File: src/rtl/coin_change_dispenser_if.sv
// ============================================================================
//  Module      : coin_change_dispenser_if
//  Description : Refund-request and coin-ejection handshake bundle.
//  Revision    : 1.0  initial release
// ============================================================================
`default_nettype none

interface coin_change_dispenser_if #(
    parameter int AMT_W = 4
) ();
    logic             req_valid;
    logic [AMT_W-1:0] req_amt;
    logic             req_ready;
    logic [1:0]       coin;
    logic             coin_valid;
    logic             coin_ack;

    modport master (
        output req_valid, req_amt, coin_ack,
        input  req_ready, coin, coin_valid
    );

    modport slave (
        input  req_valid, req_amt, coin_ack,
        output req_ready, coin, coin_valid
    );
endinterface

`default_nettype wire

File: src/rtl/coin_change_dispenser.sv
// ============================================================================
//  Module      : coin_change_dispenser
//  Description : Greedy one-coin-at-a-time change payout with ack timeout.
//  Revision    : 1.0  initial release
// ============================================================================
`default_nettype none

module coin_change_dispenser #(
    parameter int AMT_W    = 4,
    parameter int COIN_GAP = 2,
    parameter int TIMEOUT  = 15
) (
    input  logic                   clk,
    input  logic                   rst,
    coin_change_dispenser_if.slave bus,
    output logic                   busy,
    output logic                   done,
    output logic                   err,
    output logic [AMT_W-1:0]       remaining
);

    localparam int TMR_W    = $clog2(TIMEOUT + 1);
    localparam int GAP_W    = (COIN_GAP > 1) ? $clog2(COIN_GAP) : 1;
    localparam int GAP_LAST = (COIN_GAP > 0) ? COIN_GAP - 1 : 0;

    typedef enum logic [2:0] {
        S_IDLE   = 3'd0,
        S_SELECT = 3'd1,
        S_DRIVE  = 3'd2,
        S_GAP    = 3'd3,
        S_DONE   = 3'd4,
        S_ERR    = 3'd5
    } state_t;

    state_t             state_q, state_d;
    logic [AMT_W-1:0]   rem_q,   rem_d;
    logic [1:0]         sel_q,   sel_d;
    logic [TMR_W-1:0]   tmr_q,   tmr_d;
    logic [GAP_W-1:0]   gap_q,   gap_d;
    logic               err_q,   err_d;

    logic [AMT_W-1:0]   sel_val;
    logic [AMT_W-1:0]   rem_after;
    logic [TMR_W-1:0]   tmr_inc;

    always_comb begin
        case (sel_q)
            2'b11:   sel_val = AMT_W'(5);
            2'b10:   sel_val = AMT_W'(2);
            default: sel_val = AMT_W'(1);
        endcase
        // Greedy selection guarantees sel_val <= rem_q, so no underflow here.
        rem_after = rem_q - sel_val;
        tmr_inc   = tmr_q + TMR_W'(1);
    end

    always_comb begin
        state_d = state_q;
        rem_d   = rem_q;
        sel_d   = sel_q;
        tmr_d   = tmr_q;
        gap_d   = gap_q;
        err_d   = err_q;

        case (state_q)
            S_IDLE: begin
                if (bus.req_valid) begin
                    rem_d   = bus.req_amt;
                    err_d   = 1'b0;
                    state_d = (bus.req_amt == '0) ? S_DONE : S_SELECT;
                end
            end
            S_SELECT: begin
                if (rem_q >= AMT_W'(5))      sel_d = 2'b11;
                else if (rem_q >= AMT_W'(2)) sel_d = 2'b10;
                else                         sel_d = 2'b01;
                tmr_d   = '0;
                state_d = S_DRIVE;
            end
            S_DRIVE: begin
                // An ack on the timeout edge takes priority over the abort.
                if (bus.coin_ack) begin
                    rem_d = rem_after;
                    if (rem_after == '0) begin
                        state_d = S_DONE;
                    end else if (COIN_GAP == 0) begin
                        state_d = S_SELECT;
                    end else begin
                        gap_d   = '0;
                        state_d = S_GAP;
                    end
                end else if (tmr_inc == TMR_W'(TIMEOUT)) begin
                    err_d   = 1'b1;
                    state_d = S_ERR;
                end else begin
                    tmr_d = tmr_inc;
                end
            end
            S_GAP: begin
                if (gap_q == GAP_W'(GAP_LAST)) state_d = S_SELECT;
                else                           gap_d   = gap_q + GAP_W'(1);
            end
            S_DONE:  state_d = S_IDLE;
            S_ERR:   state_d = S_IDLE;
            default: state_d = S_IDLE;
        endcase
    end

    always_ff @(posedge clk or posedge rst) begin
        if (rst) begin
            state_q <= S_IDLE;
            rem_q   <= '0;
            sel_q   <= 2'b01;
            tmr_q   <= '0;
            gap_q   <= '0;
            err_q   <= 1'b0;
        end else begin
            state_q <= state_d;
            rem_q   <= rem_d;
            sel_q   <= sel_d;
            tmr_q   <= tmr_d;
            gap_q   <= gap_d;
            err_q   <= err_d;
        end
    end

    assign bus.req_ready  = (state_q == S_IDLE);
    assign bus.coin_valid = (state_q == S_DRIVE);
    assign bus.coin       = (state_q == S_DRIVE) ? sel_q : 2'b00;
    assign busy           = (state_q != S_IDLE);
    assign done           = (state_q == S_DONE);
    assign err            = err_q;
    assign remaining      = rem_q;

endmodule

`default_nettype wire

File: src/flat_wrapper.sv
// flat-port wrapper written by rule: the top's interface ports become plain ports
module coin_change_dispenser_flat 
#(
    parameter int AMT_W    = 4,
    parameter int COIN_GAP = 2,
    parameter int TIMEOUT  = 15
)
  (clk, rst, busy, done, err, remaining, bus_req_valid, bus_req_amt, bus_coin_ack, bus_req_ready, bus_coin, bus_coin_valid);
  coin_change_dispenser_if #(.AMT_W(AMT_W)) bus_i ();
  input  logic clk;
  input  logic rst;
  output logic busy;
  output logic done;
  output logic err;
  output logic [AMT_W-1:0] remaining;
  input wire logic [$bits(bus_i.req_valid)-1:0] bus_req_valid;
  input wire logic [$bits(bus_i.req_amt)-1:0] bus_req_amt;
  input wire logic [$bits(bus_i.coin_ack)-1:0] bus_coin_ack;
  output wire logic [$bits(bus_i.req_ready)-1:0] bus_req_ready;
  output wire logic [$bits(bus_i.coin)-1:0] bus_coin;
  output wire logic [$bits(bus_i.coin_valid)-1:0] bus_coin_valid;
  assign bus_i.req_valid = bus_req_valid;
  assign bus_i.req_amt = bus_req_amt;
  assign bus_i.coin_ack = bus_coin_ack;
  assign bus_req_ready = bus_i.req_ready;
  assign bus_coin = bus_i.coin;
  assign bus_coin_valid = bus_i.coin_valid;
  coin_change_dispenser #(.AMT_W(AMT_W), .COIN_GAP(COIN_GAP), .TIMEOUT(TIMEOUT)) u_core (.clk(clk), .rst(rst), .bus(bus_i), .busy(busy), .done(done), .err(err), .remaining(remaining));
endmodule
File: config.mk
export PLATFORM = asap7
export DESIGN_NAME = coin_change_dispenser_flat
export DESIGN_NICKNAME = d
export VERILOG_FILES = /design/src/rtl/coin_change_dispenser_if.sv /design/src/rtl/coin_change_dispenser.sv /design/src/flat_wrapper.sv
export SDC_FILE = /design/constraint.sdc
export NUM_CORES = 1
export LEC_CHECK = 0
export BUFFER_PORTS_ARGS = -buffer_cell BUFx4_ASAP7_75t_R
export CELL_PAD_IN_SITES_DETAIL_PLACEMENT = 2
export CELL_PAD_IN_SITES_GLOBAL_PLACEMENT = 2
export CORE_AREA = 1 1 10.7 8.1
export CORNER = TC
export CTS_BUF_LIST = BUFx16f_ASAP7_75t_R
export DETAILED_ROUTE_END_ITERATION = 12
export DIE_AREA = 0 0 11.7 9.1
export PLACE_DENSITY = 0.67
export SLEW_MARGIN = 20
export SYNTH_ARGS = -nofsm -noshare
export SYNTH_HDL_FRONTEND = slang
export SYNTH_SLANG_ARGS = --single-unit
File: constraint.sdc
# times in ps, capacitances in fF
create_clock -name clk -period 380 [get_ports clk]
set_input_delay 76 -clock clk [delete_from_list [all_inputs] [get_ports clk]]
set_output_delay 76 -clock clk [all_outputs]
set_load 1 [all_outputs]
* Word-level counts from Yosys, hierarchy flattened
Cells that the tools add are included.
Cells by class: shift-type cells 0, reductions and logical operators 12, multipliers 0, equal/unequal tests 15, div/mod/pow operators 0, bitwise operators 0, add/sub/neg operators 3, mux-type cells 25, $lt $le $gt $ge 2
Operators with widths (number):
- $mux 3 | 6
- $mux 4 | 4
- $pmux 4 s2 | 2
- $pmux 3 s4 | 1
- $reduce_and 3->1 | 4
- $ne 2x2->1 const B | 5
- $logic_not 4->1 | 2
- $eq 3x2->1 const B | 2
- $mux 1 | 6
- $mux 2 | 3
- $pmux 3 s2 | 1
- $reduce_bool 2->1 | 3
- $add 4x1->4 const B | 1
- $eq 2x2->1 const B | 2
- $eq 4x4->1 const B | 1
- $ge 4x2->1 const B | 1
- $ge 4x3->1 const B | 1
- $ne 2x1->1 const B | 2
- $pmux 1 s2 | 2
- $reduce_and 4->1 | 1
- $sub 4x3->4 | 1
- $eq 3x1->1 const B | 1
- $eq 3x3->1 const B | 1
- $logic_not 3->1 | 1
- other kinds (3) | 3
Word-level totals: memory bits (read-only) 0, word-level logic and storage cells 63, flip-flop bits (word level) 15, bits in latches 0, output and inout port bits 11, bits in writable memories 0, memories kept 0

* Logic depth before layout (Yosys ltp)
Gate-level depths: netlist of run 1.
depth after elaboration 7, mapped depth 9

* Worst setup path after synthesis of run 1
Ideal clock, no wire load.
kind reg2reg, start register u_core.sel_q[1], end register u_core.gap_q, path slack 70.1 ps, arrival 285.2 ps, library setup time 24.7 ps, data required time 355.3 ps, path buffers 1, stages on the path, launching flop included 10, path through DFFASRHQNx1 > BUFx3 > INVx1 > AO21x1 > NAND2x1 > FAx1 > XNOR2x2 > AO21x1 > OA211x2 > AOI21x1
Between the ends: cells in the longest elaborated chain, start to end 6, elaborated cells on any way between the ends 7, classes of those cells add/sub (1); eq/ne (3); mux (1); reduce/logical (2)
Ends and longest elaborated chain:
- start, declared | line coin_change_dispenser.sv:37 | logic [1:0] sel_q, sel_d;
- start signal, assigned | line coin_change_dispenser.sv:120 | sel_q <= sel_d;
- $eq 2x2->1 | line coin_change_dispenser.sv:47 | case (sel_q)
- $pmux 3 s2 (*) | line coin_change_dispenser.sv:47
- $sub 4x3->4 (*) | line coin_change_dispenser.sv:53 | rem_after = rem_q - sel_val;
- $logic_not 4->1 (*) | line coin_change_dispenser.sv:84 | if (rem_after == '0) begin
- $ne 2x2->1 (no source line) (*)
- $reduce_and 3->1 (no source line) (*)
- end signal, assigned | line coin_change_dispenser.sv:122 | gap_q <= gap_d;
- end, declared | line coin_change_dispenser.sv:39 | logic [GAP_W-1:0] gap_q, gap_d;
Mark *: on every way between the ends. The rest lies on a longest branch, timed or not. A chain may end at the register's enable or synchronous reset.

* Worst setup path after layout of run 1
start register u_core.state_q[1], end output port bus_coin_valid
Between the ends: cells in the longest elaborated chain, start to end 1
Ends and longest elaborated chain:
- start, declared | line coin_change_dispenser.sv:35 | state_t state_q, state_d;
- start signal, assigned | line coin_change_dispenser.sv:118 | state_q <= state_d;
- $eq 3x2->1 | line coin_change_dispenser.sv:128 | assign bus.coin_valid = (state_q == S_DRIVE);
- end, declared | line flat_wrapper.sv:21 | output wire logic [$bits(bus_i.coin_valid)-1:0] bus_coin_valid;
Every way passes these cells.

==> results.md, run 1 <==
Synth:
- The number of distinct library cell variants in the gate-level netlist after synthesis is 32.
- The largest total area in the synthesized netlist belongs to DFFASRHQNx1.
- The fraction of the yosys area taken by sequential cells is 35.3%.
- Ranked by total cell area, the synthesized netlist is headed by DFFASRHQNx1 35%, AO21x1 8.7%, OA211x2 5.1%.
- In this run the biggest area consumer among cell types represents about a third of the synthesized area.
- The netlist area before placement is ~16 um^2.
- The average cell area after synthesis is approximately 0.13 um^2.
- The library cell with the highest instance count after synthesis is AO21x1.
- For this run, the number of Yosys warnings is 1.
- After technology mapping, the gate count stands at around 130.
- By count the netlist is led by 16 x AO21x1, 15 x DFFASRHQNx1, 15 x INVx1.
- Counting flops with an async set or reset pin after synthesis yields a share of 100%.
- The synthesized flop and latch total is 15.
- The commonest register cell after synthesis is DFFASRHQNx1.

Clock network:
- The clock tree from TritonCTS is built.
- In this run the clock root is driven by a BUFx16f.
- The number of buffers inserted during clock tree synthesis is 3.
- Post-CTS timing repair inserted 0 buffers for setup.
- The later pin in the worst-skew pair is clocked with a latency of about 36 ps.
- The number of buffers on the longest clock path is 2.
- Hold repair after CTS inserted 0 buffers.
- The clock net sink count is 15.
- The post-cts resize count is 0.
- Clock-pin slew was measured on the worst setup and hold paths at 9 ps.
- CTS built an H-tree with a depth of 1.

Finish:
- The net count of the finished layout is ~170.
- The fraction of layout cells with a size suffix above 1 is 34.6%.
- Fill cells in the final layout number slightly below 400.
- 0 antenna diodes ended up in the layout.
- The final core utilization is between 30 and 40%.
- Compared with the post-synthesis result, the final layout area differs by 29.2%.
- The final standard cell count with taps included and fillers excluded is 211.

Floorplan:
- Once the floorplan was initialized, standard cells occupied 23.7% of the core.
- The floorplan die width is between 10 and 15 um.
- The die covers between 100 and 150 um^2.
- The core region is 67.9 um^2.
- The row count is 26.
- The die is 9.10 um tall.
- The top-level port count is 19.

Drt:
- The final routed DRC violation total is 0.
- In the routed layout, each cell is associated on average with a via count of between 5 and 6.
- For this run, the detailed router's first-pass iteration total came to 3.
- The starting DRC count in detailed routing is 20.
- After detailed routing, the total wire length is 399 um.
- The post-detailed-route count of antenna-violating nets is 0.
- The routed wire length per instance is about 1.9 um.
- For this block, the via count after detailed routing is 1256.

GRT:
- Global routing consumed, over all layers together, 4.80% of the routing resources.
- The via count of the first global-routing pass was 1257.
- The wire length of the first global-routing pass is 631 um.
- Entering global routing, the biggest net connects 16 pins.
- The total congestion overflow after global routing is 0.

Worst setup path:
- The nature of the critical path startpoint is a flip-flop.
- Walking the worst path, the cells encountered are INVx6, NAND2x2, INVx2, BUFx4.
- The critical path start-end classification is reg -> out.
- Together, buffers and inverters on the worst path number 3.
- STA puts the critical path data required time at around 300 ps.
- Among all stages on the critical path, the largest delay is contributed by DFFASRHQNx1.
- The type of element capturing the critical path is an output pin.
- The largest fanout of any net on the critical path is 14.
- The peak per-stage delay on the critical path is between 90 and 100 ps.
- The critical path data arrival time is 257 ps.
- Among cell families on the critical path, the largest total delay comes from flip-flops.

Placement:
- The routability congestion estimate from global placement is 0.558.
- The placed instance count is 207.
- The count of buffers from port buffering is 18.
- Timing analysis after detailed placement gives a worst setup slack of approximately 69 ps.
- The HPWL after detailed placement is approximately 320 um.

Power and ir drop:
- The analysis attributes to cell leakage a power of between 15 and 20 nW.
- The ratio of total power to cell area is roughly 20000 nW/um^2.
- The maximum vdd ir drop is 3390 uV.

STA:
- Setup violations remaining at the end of the flow were counted as 0.
- The total count of max-transition violations in the final report is 0.
- Setup repair after global routing left no endpoint under its margin.
- The maximum operating frequency is ~3000 MHz.
- The share of the clock period used by the worst path is 87.7%.
- Setup slack on the critical path of the routed design comes to between 40 and 50 ps.
- The number of failing hold endpoints at the final stage came to 0.
- The worst hold slack across all endpoints is between 60 and 70 ps.
- The transition time at the pin with the least slew margin is around 140 ps.
- In this run the tightest slew margin relative to its limit is between 50 and 60%.
- The sum of negative setup slack is 0 ps.
- The worst path in the final design needs a cycle of around 330 ps, including I/O delays and setup.
- Between clock sinks in the finished design, the worst skew comes to 1.85 ps.

Run:
- Across the run, the number of max-cap violations was 0.

Run status:
- The run finished with clean final reports.

Hold path:
- The classification of the worst-slack hold path is reg -> reg.
## per-stage QoR
| step | total power, mW | cell area, um^2 |
|---|---|---|
| floorplan | 0.294 | 16.7 |
| global placement | 0.340 | 19.8 |
| detailed placement | 0.342 | 19.8 |
| CTS | 0.420 | 20.8 |
| global route | 0.434 | 20.8 |
| finish | 0.418 | 20.8 |
## worst reg2reg max path: stages (launching register included)
cell	delay, ps
DFFASRHQNx1	72
AO21x1	36
NAND2x1	16
FAx1	43
XNOR2x2	45
AO21x1	27
OA211x2	37
AOI21x1	14
## cell usage in the layout, fill, tap and decap left out, types with 2 or more instances in the layout
| cell | n |
|---|---|
| BUFx4 | 18 |
| AO21x1 | 16 |
| INVx1 | 15 |
| DFFASRHQNx1 | 15 |
| TIEHIx1 | 15 |
| AND3x1 | 8 |
| NAND2x1 | 7 |
| OR3x1 | 7 |
| OA211x2 | 7 |
| OA21x2 | 6 |
| AOI21x1 | 6 |
| NOR2x1 | 5 |
| INVx2 | 4 |
| OR2x2 | 3 |
| OR4x1 | 3 |
| OAI21x1 | 3 |
| BUFx16f | 3 |
| NAND2x2 | 2 |
| XNOR2x2 | 2 |
| AND2x2 | 2 |
## final cells by class
| class | count | area [um^2] | share of cell area (%) |
|---|---|---|---|
| multi-input combinational | 87 | 9.04 | 43.5 |
| tap | 52 | 1.52 | 7.29 |
| sequential | 15 | 5.69 | 27.3 |
| tie | 15 | 0.656 | 3.16 |
| clock inverter | 1 | 0.0583 | 0.281 |
| timing repair buffer | 19 | 1.92 | 9.26 |
| inverter | 19 | 0.948 | 4.56 |
| clock buffer | 3 | 0.962 | 4.63 |
## registers in the layout, summed over array words and instances (netlist names)
signal and count:
u_core.sel_q 2, u_core.gap_q 1, u_core.state_q 3, u_core.remaining 4
u_core.tmr_q 4, u_core.err 1
## layer usage
metal | global-route usage (%) | vias up | wire (um)
M3 | 8.39 | 53 | 169
M6 | 0 | 0 | 0
M7 | 0 | - | 0
M5 | 0.950 | 0 | 8
M1 | - | 478 | -
M2 | 12.0 | 720 | 192
M4 | 2.00 | 5 | 28
## report_power, final
group | switching, mW | leakage [nW] | internal (mW) | total, mW
sequential | 0.0331 | 2.54 | 0.0714 | 0.104
clock | 0.0216 | 1.59 | 0.0552 | 0.0768
combinational | 0.116 | 11.4 | 0.121 | 0.236
## path summary, 6_finish.rpt
path	startpoint	end	slack [ps]	depth (start not counted)
worst max-delay path	u_core.state_q[1]	bus_coin_valid	47	4
worst min-delay path	u_core.tmr_q[3]	u_core.tmr_q[3]	63	1
worst max register to register	u_core.sel_q[0]	u_core.gap_q	71	7
worst min register to register	u_core.tmr_q[3]	u_core.tmr_q[3]	63	1
max in group asynchronous	rst	u_core.sel_q[0]	240	2
min in group asynchronous	rst	u_core.tmr_q[3]	80	2
## kinds of logic (layout without fill, tap and decap cells)
| kind of cell | count (synthesis) | in the layout | synth area share (%) |
|---|---|---|---|
| other | 1 | 15 | 0.272 |
| DFF | 15 | 15 | 35.3 |
| adders and majority gates | 1 | 1 | 1.27 |
| buffers and inverters | 23 | 42 | 8.24 |
| AOI/OAI and AO/OA | 41 | 41 | 26.6 |
| and+or+nand+nor | 43 | 43 | 26.3 |
| xor gates and xnor gates | 2 | 2 | 1.99 |
(Power assumes the default switching activity.)
==> inputs of run 2 (changes only) <==
--- a/config.mk
+++ b/config.mk
@@ -8,12 +8,12 @@
 export BUFFER_PORTS_ARGS = -buffer_cell BUFx4_ASAP7_75t_R
 export CELL_PAD_IN_SITES_DETAIL_PLACEMENT = 2
 export CELL_PAD_IN_SITES_GLOBAL_PLACEMENT = 2
-export CORE_AREA = 1 1 10.7 8.1
+export CORE_AREA = 1 1 9.1 6.9
 export CORNER = TC
 export CTS_BUF_LIST = BUFx16f_ASAP7_75t_R
 export DETAILED_ROUTE_END_ITERATION = 12
-export DIE_AREA = 0 0 11.7 9.1
-export PLACE_DENSITY = 0.67
+export DIE_AREA = 0 0 10.1 7.9
+export PLACE_DENSITY = 0.87
 export SLEW_MARGIN = 20
 export SYNTH_ARGS = -nofsm -noshare
 export SYNTH_HDL_FRONTEND = slang
==> run 2 against run 1 <==
Largest power group unchanged. Worst setup slack got worse by 1.3 ps. Register-to-register slack about the same. Clock-buffer cell count unchanged. Via count increased by 1.4%. Worst hold slack about the same. Routed wire length increased by 2.0%.
==> results.md, run 2 (synthesis results as in run 1) <==
Floorplan:
- The floorplan die width is 10.1 um (-14%).
- The starting density of the core is 35.3% (+12 points).
- The die span in y came to 7.90 um (-13%).
- The area of the core region is 45.6 um^2 (-33%).
- The top-level port count is 19 (unchanged).
- The area of the die was 79.8 um^2 (-25%).
- The row count came to 21 (-19%).

STA:
- The setup clock skew after layout came to 1.19 ps (-0.654 ps).
- The share of the clock period used by the worst path came to 88.1% (+0.35 points).
- Setup repair after global routing left no endpoint under its margin.
- The total setup violations reported at the end of the flow came to 0 (unchanged).
- The transition time at the pin with the least slew margin is 135 ps (-0.645 ps).
- The sum of negative setup slack is 0 ps (unchanged).
- The worst hold slack across all endpoints was 62.9 ps (-0.0319 ps).
- The number of failing hold endpoints at the final stage is 0 (unchanged).
- The total count of max-transition violations in the final report was 0 (unchanged).
- The worst slew margin relative to its limit is 57.7% (+0.20 points).
- The post-route worst setup slack came to 45.3 ps (-1.33 ps).
- The time the final worst path needs with I/O delays and setup came to 335 ps (+1.33 ps).
- The maximum operating frequency is 2990 MHz (-0.40%).

GRT:
- The maximum number of pins on one net before global-route repair is 16 (unchanged).
- The global router's overall resource usage was 6.86% (+2.1 points).
- The total congestion overflow after global routing is 0 (unchanged).
- The wire length of the first global-routing pass came to 664 um (+5.2%).
- The via count of the first global-routing pass came to 1301 (+3.5%).

Clock network:
- The number of buffers inserted during clock tree synthesis came to 3 (unchanged).
- The clock tree from TritonCTS is built.
- The post-cts resize count is 0 (unchanged).
- The number of setup buffers added after CTS is 0 (unchanged).
- The post-cts hold buffer count was 0 (unchanged).
- The clock net sink count came to 15 (unchanged).
- The number of buffers on the longest clock path came to 2 (unchanged).
- The clock-pin transition on the worst setup and hold timing paths is 9 ps (about the same).
- The clock latency of the later-clocked register in the worst-skew pair is 36 ps (about the same).
- The number of H-tree branching levels was 1 (unchanged).
- The cell sitting at the root of the clock tree is a BUFx16f.

Drt:
- The total via count after detailed routing was 1274 (+1.4%).
- The post-detailed-route count of antenna-violating nets is 0 (unchanged).
- The total M3 wirelength after detailed routing came to 193 um (+14%).
- The routed length on M2 is 174 um (-9.4%).
- The final routed DRC violation total came to 0 (unchanged).
- The total wire length after detailed routing is 407 um (+2.0%).
- The routed wire length per instance is 2.02 um (+7.1%).
- The total M4 wirelength after detailed routing was 28 um (unchanged).
- The detailed-routing iteration count for the pre-antenna-repair pass is 2 (-1).
- The via density per instance came to 6.34 (+6.5%).
- The starting DRC count in detailed routing is 26 (+30%).

Worst setup path:
- The largest fanout of any net on the critical path is 14 (unchanged).
- The worst setup path is captured at an output pin.
- The critical path data arrival time is 259 ps (about the same).
- The worst endpoint required time is 304 ps (about the same).
- The nature of the critical path startpoint is a flip-flop.
- By startpoint and endpoint, the worst setup path is classified as reg -> out.

Hold path:
- The classification of the worst-slack hold path is reg -> reg.

Placement:
- The post-DP HPWL is 315 um (-1.8%).
- The count of buffers from port buffering was 18 (unchanged).
- The routability congestion estimate from global placement is 0.530 (-5.0%).
- The worst setup timing slack at the placement stage is 72.0 ps (+2.66 ps).

Power and ir drop:
- The static leakage is 15.6 nW (unchanged).
- The ratio of total power to cell area is 20400 nW/um^2 (+1.7%).
- The maximum vdd ir drop was 5650 uV (+67%).

Run:
- The max-cap violation count is 0 (unchanged).

Finish:
- The post-synthesis to final-layout area growth is 27.4%.
- The fraction of layout cells with a size suffix above 1 is 34.6% (unchanged).
- The top cell types in the final layout, fill and taps aside, are 18 x BUFx4, 16 x AO21x1, 15 x INVx1, 15 x DFFASRHQNx1, 15 x TIEHIx1.
- The fill cell total of the finished layout is 293 (-26%).
- The post-layout net count came to 169 (unchanged).
- The total inserted antenna cells is 0 (unchanged).
- The leading cell type in the layout, fill and taps excluded is BUFx4.

Run status:
- The flow ran to the end, and the final reports show no timing, DRC or antenna violations.
run 2: stage by stage:
step	power, mW	cell area, um^2	cells	util (%)
after CTS	0.421	20.5	201	44.9
after floorplan	0.294	16.7	140	-
final	0.419	20.5	201	44.9
after global placement	0.337	19.5	197	42.7
after detailed placement	0.342	19.5	197	42.7
after global routing	0.435	20.5	201	44.9
run 2: critical path: stages, from the launching register on:
cell	delay (ps)
DFFASRHQNx1	95
INVx6	25
NAND2x2	42
INVx2	23
BUFx4	32
run 2: report_power, final:
| part | leakage [nW] | switching (mW) | internal (mW) | total, mW |
|---|---|---|---|---|
| combinational | 11.4 | 0.117 | 0.121 | 0.238 |
| sequential | 2.54 | 0.0333 | 0.0714 | 0.105 |
| clock | 1.59 | 0.0207 | 0.0552 | 0.0759 |
| total | 15.6 | 0.171 | 0.247 | 0.419 |
run 2: worst paths after layout:
check | end | slack [ps] | cells past startpoint | start
worst max-delay path | bus_coin_valid | 45 | 4 | u_core.state_q[1]
worst min-delay path | u_core.tmr_q[1] | 63 | 1 | u_core.tmr_q[1]
worst max register to register | u_core.gap_q | 72 | 7 | u_core.sel_q[0]
worst min register to register | u_core.tmr_q[1] | 63 | 1 | u_core.tmr_q[1]
max in group asynchronous | u_core.sel_q[0] | 239 | 2 | rst
min in group asynchronous | u_core.remaining[2] | 78 | 2 | rst
run 2: final cells by class:
class                           count  area (um^2)  share of cell area (%)
Tie cell                           15        0.656                    3.20
Clock buffer                        3        0.962                    4.69
Tap cell                           42         1.22                    5.97
Timing Repair Buffer               19         1.92                    9.39
Inverter                           19        0.948                    4.62
Multi-Input combinational cell     87         9.04                    44.1
Sequential cell                    15         5.69                    27.7
Clock inverter                      1       0.0583                   0.284
run 2: layer usage:
layer  GRT usage, %  part of all wire (%)  up-vias
M1                -                     -      478
M2             15.7                    43      723
M3             13.9                    47       62
M4             1.71                   6.9       11
M5             2.08                   2.7        0
M6                0                     0        0
M7                0                     0        -
==> inputs of run 3 (changes only) <==
--- a/config.mk
+++ b/config.mk
@@ -8,12 +8,12 @@
 export BUFFER_PORTS_ARGS = -buffer_cell BUFx4_ASAP7_75t_R
 export CELL_PAD_IN_SITES_DETAIL_PLACEMENT = 2
 export CELL_PAD_IN_SITES_GLOBAL_PLACEMENT = 2
-export CORE_AREA = 1 1 9.1 6.9
+export CORE_AREA = 1 1 8.8 6.7
 export CORNER = TC
 export CTS_BUF_LIST = BUFx16f_ASAP7_75t_R
 export DETAILED_ROUTE_END_ITERATION = 12
-export DIE_AREA = 0 0 10.1 7.9
-export PLACE_DENSITY = 0.87
+export DIE_AREA = 0 0 9.8 7.7
+export PLACE_DENSITY = 0.92
 export SLEW_MARGIN = 20
 export SYNTH_ARGS = -nofsm -noshare
 export SYNTH_HDL_FRONTEND = slang
==> constraint.sdc (replaced) <==
# times in ps, capacitances in fF
create_clock -name clk -period 404 [get_ports clk]
set_input_delay 80.8 -clock clk [delete_from_list [all_inputs] [get_ports clk]]
set_output_delay 80.8 -clock clk [all_outputs]
set_load 1 [all_outputs]
==> run 3 against run 2 <==
Sequential cell count unchanged. Design area down 0.71%. Register-to-register slack worse by 13 ps. Routed wire length down 2.0%. Worst setup slack better by 13 ps. Clock skew up 1.3 ps.
==> results.md, run 3 (synthesis results as in run 1) <==
Worst setup path:
- The worst setup path is launched from a flip-flop.
- The cell that appears most often on the critical path is AO21x1.
- The kind of cell with the highest combined delay along the critical path is compound AO/OA/AOI/OAI gates.
- Tracing the worst setup path back leads to its startpoint at u_core.sel_q[1].
- The setup slack of the worst register-to-register path came to 59 ps (-13 ps).
- The largest fanout of any net on the critical path is 7 (-7).
- The worst endpoint required time is 419 ps (+115 ps).
- The startpoint identified for the worst register-to-register timing path is u_core.sel_q[1].
- The worst path buffer plus inverter count is 1 (-2).
- The slowest stage of the critical path belongs to the cell DFFASRHQNx1.
- STA classifies the critical path endpoint as a flip-flop.
- The peak per-stage delay on the critical path was 83 ps (-13 ps).
- The endpoint of the lowest-slack register-to-register path is u_core.gap_q.
- The capturing element of the worst setup path is u_core.gap_q.
- The critical path in this run is classified as reg -> reg.
- The signal on the critical path passes through INVx1, AO21x1, NAND2x1, FAx1, XNOR2x2, AO21x1, OA211x2, AOI21x1.
- The critical path data arrival time is 361 ps (+102 ps).
- The total stage count of the critical path came to 8 (+4).
- The worst reg2reg path depth is 8 (+1).

GRT:
- The total congestion overflow after global routing was 0 (unchanged).
- The wire length of the first global-routing pass is 648 um (-2.4%).
- The global router's overall resource usage came to 6.79% (-0.072 points).
- The via count of the first global-routing pass came to 1235 (-5.1%).
- The maximum number of pins on one net before global-route repair is 16 (unchanged).

STA:
- The total count of max-transition violations in the final report is 0 (unchanged).
- The total setup violations reported at the end of the flow is 0 (unchanged).
- The worst hold slack across all endpoints is 62.9 ps (+0.0785 ps).
- The worst slew margin relative to its limit is 57.9% (+0.22 points).
- The maximum operating frequency is roughly 2900 MHz.
- The sum of negative setup slack is 0 ps (unchanged).
- The setup clock skew after layout is 2.53 ps (+1.34 ps).
- The transition time at the pin with the least slew margin is 135 ps (-0.717 ps).
- The number of failing hold endpoints at the final stage came to 0 (unchanged).
- The time the final worst path needs with I/O delays and setup is roughly 350 ps.
- The share of the clock period used by the worst path is roughly 85%.
- Setup repair after global routing left no endpoint under its margin.

Placement:
- The cell area after placement is 19.3 um^2 (-0.75%).
- The routability congestion estimate from global placement is 0.539 (+1.8%).
- The count of buffers from port buffering is 18 (unchanged).
- The post-DP HPWL is 324 um (+2.8%).

Finish:
- The fraction of layout cells with a size suffix above 1 came to 34.2% (-0.41 points).
- In the layout the commonest cells are 18 x BUFx4, 16 x AO21x1, 15 x INVx1, 15 x DFFASRHQNx1, 15 x TIEHIx1.
- The post-synthesis to final-layout area growth is 26.5%.
- The library cell used most frequently in the layout, excluding fill and tap cells, is BUFx4.
- The post-layout net count came to 168 (-0.59%).
- The fill cell total of the finished layout is 280 (-4.4%).
- The total non-filler cell area in the finished layout is 20.4 um^2 (-0.71%).
- The total inserted antenna cells is 0 (unchanged).
- The final core utilization is 48.8% (+3.9 points).

Clock network:
- The clock tree from TritonCTS is built.
- The post-cts hold buffer count is 0 (unchanged).
- The clock net sink count was 15 (unchanged).
- The number of setup buffers added after CTS is 0 (unchanged).
- The number of H-tree branching levels is 1 (unchanged).
- The post-cts resize count is 0 (unchanged).
- The number of buffers on the longest clock path is 2 (unchanged).
- The cell chosen for the clock root is BUFx16f.
- The number of buffers inserted during clock tree synthesis was 3 (unchanged).
- The clock latency of the later-clocked register in the worst-skew pair was 37 ps (about the same).
- The clock-pin transition on the worst setup and hold timing paths is 10 ps (about the same).

Drt:
- The via density per instance is 6.41 (+1.1%).
- The starting DRC count in detailed routing came to 41 (+58%).
- The total wire length after detailed routing is 399 um (-2.0%).
- The total via count after detailed routing came to 1269 (-0.39%).
- The routed wire length per instance came to 2.02 um (-0.48%).
- The detailed-routing iteration count for the pre-antenna-repair pass was 3 (+1).
- The final routed DRC violation total came to 0 (unchanged).
- The post-detailed-route count of antenna-violating nets came to 0 (unchanged).

Power and ir drop:
- The ratio of total power to cell area is 19200 nW/um^2 (-6.0%).
- The share of total power consumed by net switching is 41.0% (about the same).
- The clock network power share is 18.2% (about the same).
- The static leakage is 15.4 nW (-0.99%).
- The share of power burned in combinational logic is 56.0% (-0.9 points).
- The overall power is 0.391 mW (-6.6%).
- The total net switching power is 0.160 mW (-6.6%).
- The cell internal power dissipation is 0.231 mW (-6.7%).
- The part of the power in registers came to 25.8% (+0.8 points).
- The maximum vdd ir drop is 4360 uV (-23%).

Floorplan:
- The top-level port count is 19 (unchanged).
- The starting density of the core was 38.6% (+3.3 points).
- The area of the core region is 41.7 um^2 (-8.6%).
- The floorplan die width is 9.80 um (-3.0%).
- The die span in y was 7.70 um (-2.5%).
- The row count came to 20 (-4.8%).
- The area of the die is 75.5 um^2 (-5.4%).

Run status:
- The flow ran to the end, and the final reports show no timing, DRC or antenna violations.

Hold path:
- The classification of the worst-slack hold path is reg -> reg.

Run:
- The max-cap violation count is 0 (unchanged).
[run 3: cell types whose count changed in the layout (fill, tap and decap cells not counted), sizes merged]
| cell | delta |
|---|---|
| BUF | -1 |
[run 3: per-stage QoR]
step / std cells / worst slack [ps]
3_3_place_gp: 194 / 78.9
6_report: 198 / 58.7
3_5_place_dp: 194 / 61.4
4_1_cts: 198 / 61.1
5_1_grt: 198 / 51.2
2_1_floorplan: 140 / 94.1
[run 3: final cells by class]
class / instances / area (um^2) / area share, %
flip-flops and latches: 15 / 5.69 / 27.9
well taps: 40 / 1.17 / 5.73
clock inverters: 1 / 0.0583 / 0.287
inverters: 19 / 0.948 / 4.66
clock buffers: 3 / 0.962 / 4.73
tie cells: 15 / 0.656 / 3.22
repair buffers: 18 / 1.84 / 9.03
multi-input cells: 87 / 9.04 / 44.4
[run 3: layer usage]
layer  vias up  share of wire, %  track usage [%]  wire length [um]
M7           -                 0                0                 0
M6           0                 0                0                 0
M5           0               1.8             1.80                 7
M4          10               7.5             1.98                30
M3          52                45             12.7               178
M2         731                46             16.6               182
M1         476                 -                -                 -
[run 3: worst min-delay path by stage]
| stage | slack [ps] | end | cells after the start | start |
|---|---|---|---|---|
| finish | 63 | u_core.tmr_q[3] | 1 | u_core.tmr_q[3] |
| global route | 66 | u_core.tmr_q[3] | 1 | u_core.tmr_q[3] |
| CTS | 63 | u_core.tmr_q[1] | 1 | u_core.tmr_q[1] |
| detailed placement | 64 | u_core.tmr_q[1] | 1 | u_core.tmr_q[1] |
| global placement | 62 | u_core.tmr_q[3] | 1 | u_core.tmr_q[3] |
| floorplan | 59 | u_core.tmr_q[3] | 1 | u_core.tmr_q[3] |
[run 3: power groups by stage]
| stage | Clock, mW | Combinational, mW | Sequential, mW |
|---|---|---|---|
| finish | 0.0712 | 0.219 | 0.101 |
| global route | 0.0736 | 0.229 | 0.103 |
| CTS | 0.0715 | 0.220 | 0.101 |
| detailed placement | 0 | 0.219 | 0.101 |
| global placement | 0 | 0.215 | 0.0999 |
| floorplan | 0 | 0.190 | 0.0859 |
[run 3: worst register-to-register path: stages (launching register included)]
cell         delay [ps]
DFFASRHQNx1          83
INVx1                24
AO21x1               31
NAND2x1              16
FAx1                 45
XNOR2x2              46
AO21x1               27
OA211x2              37
AOI21x1              14
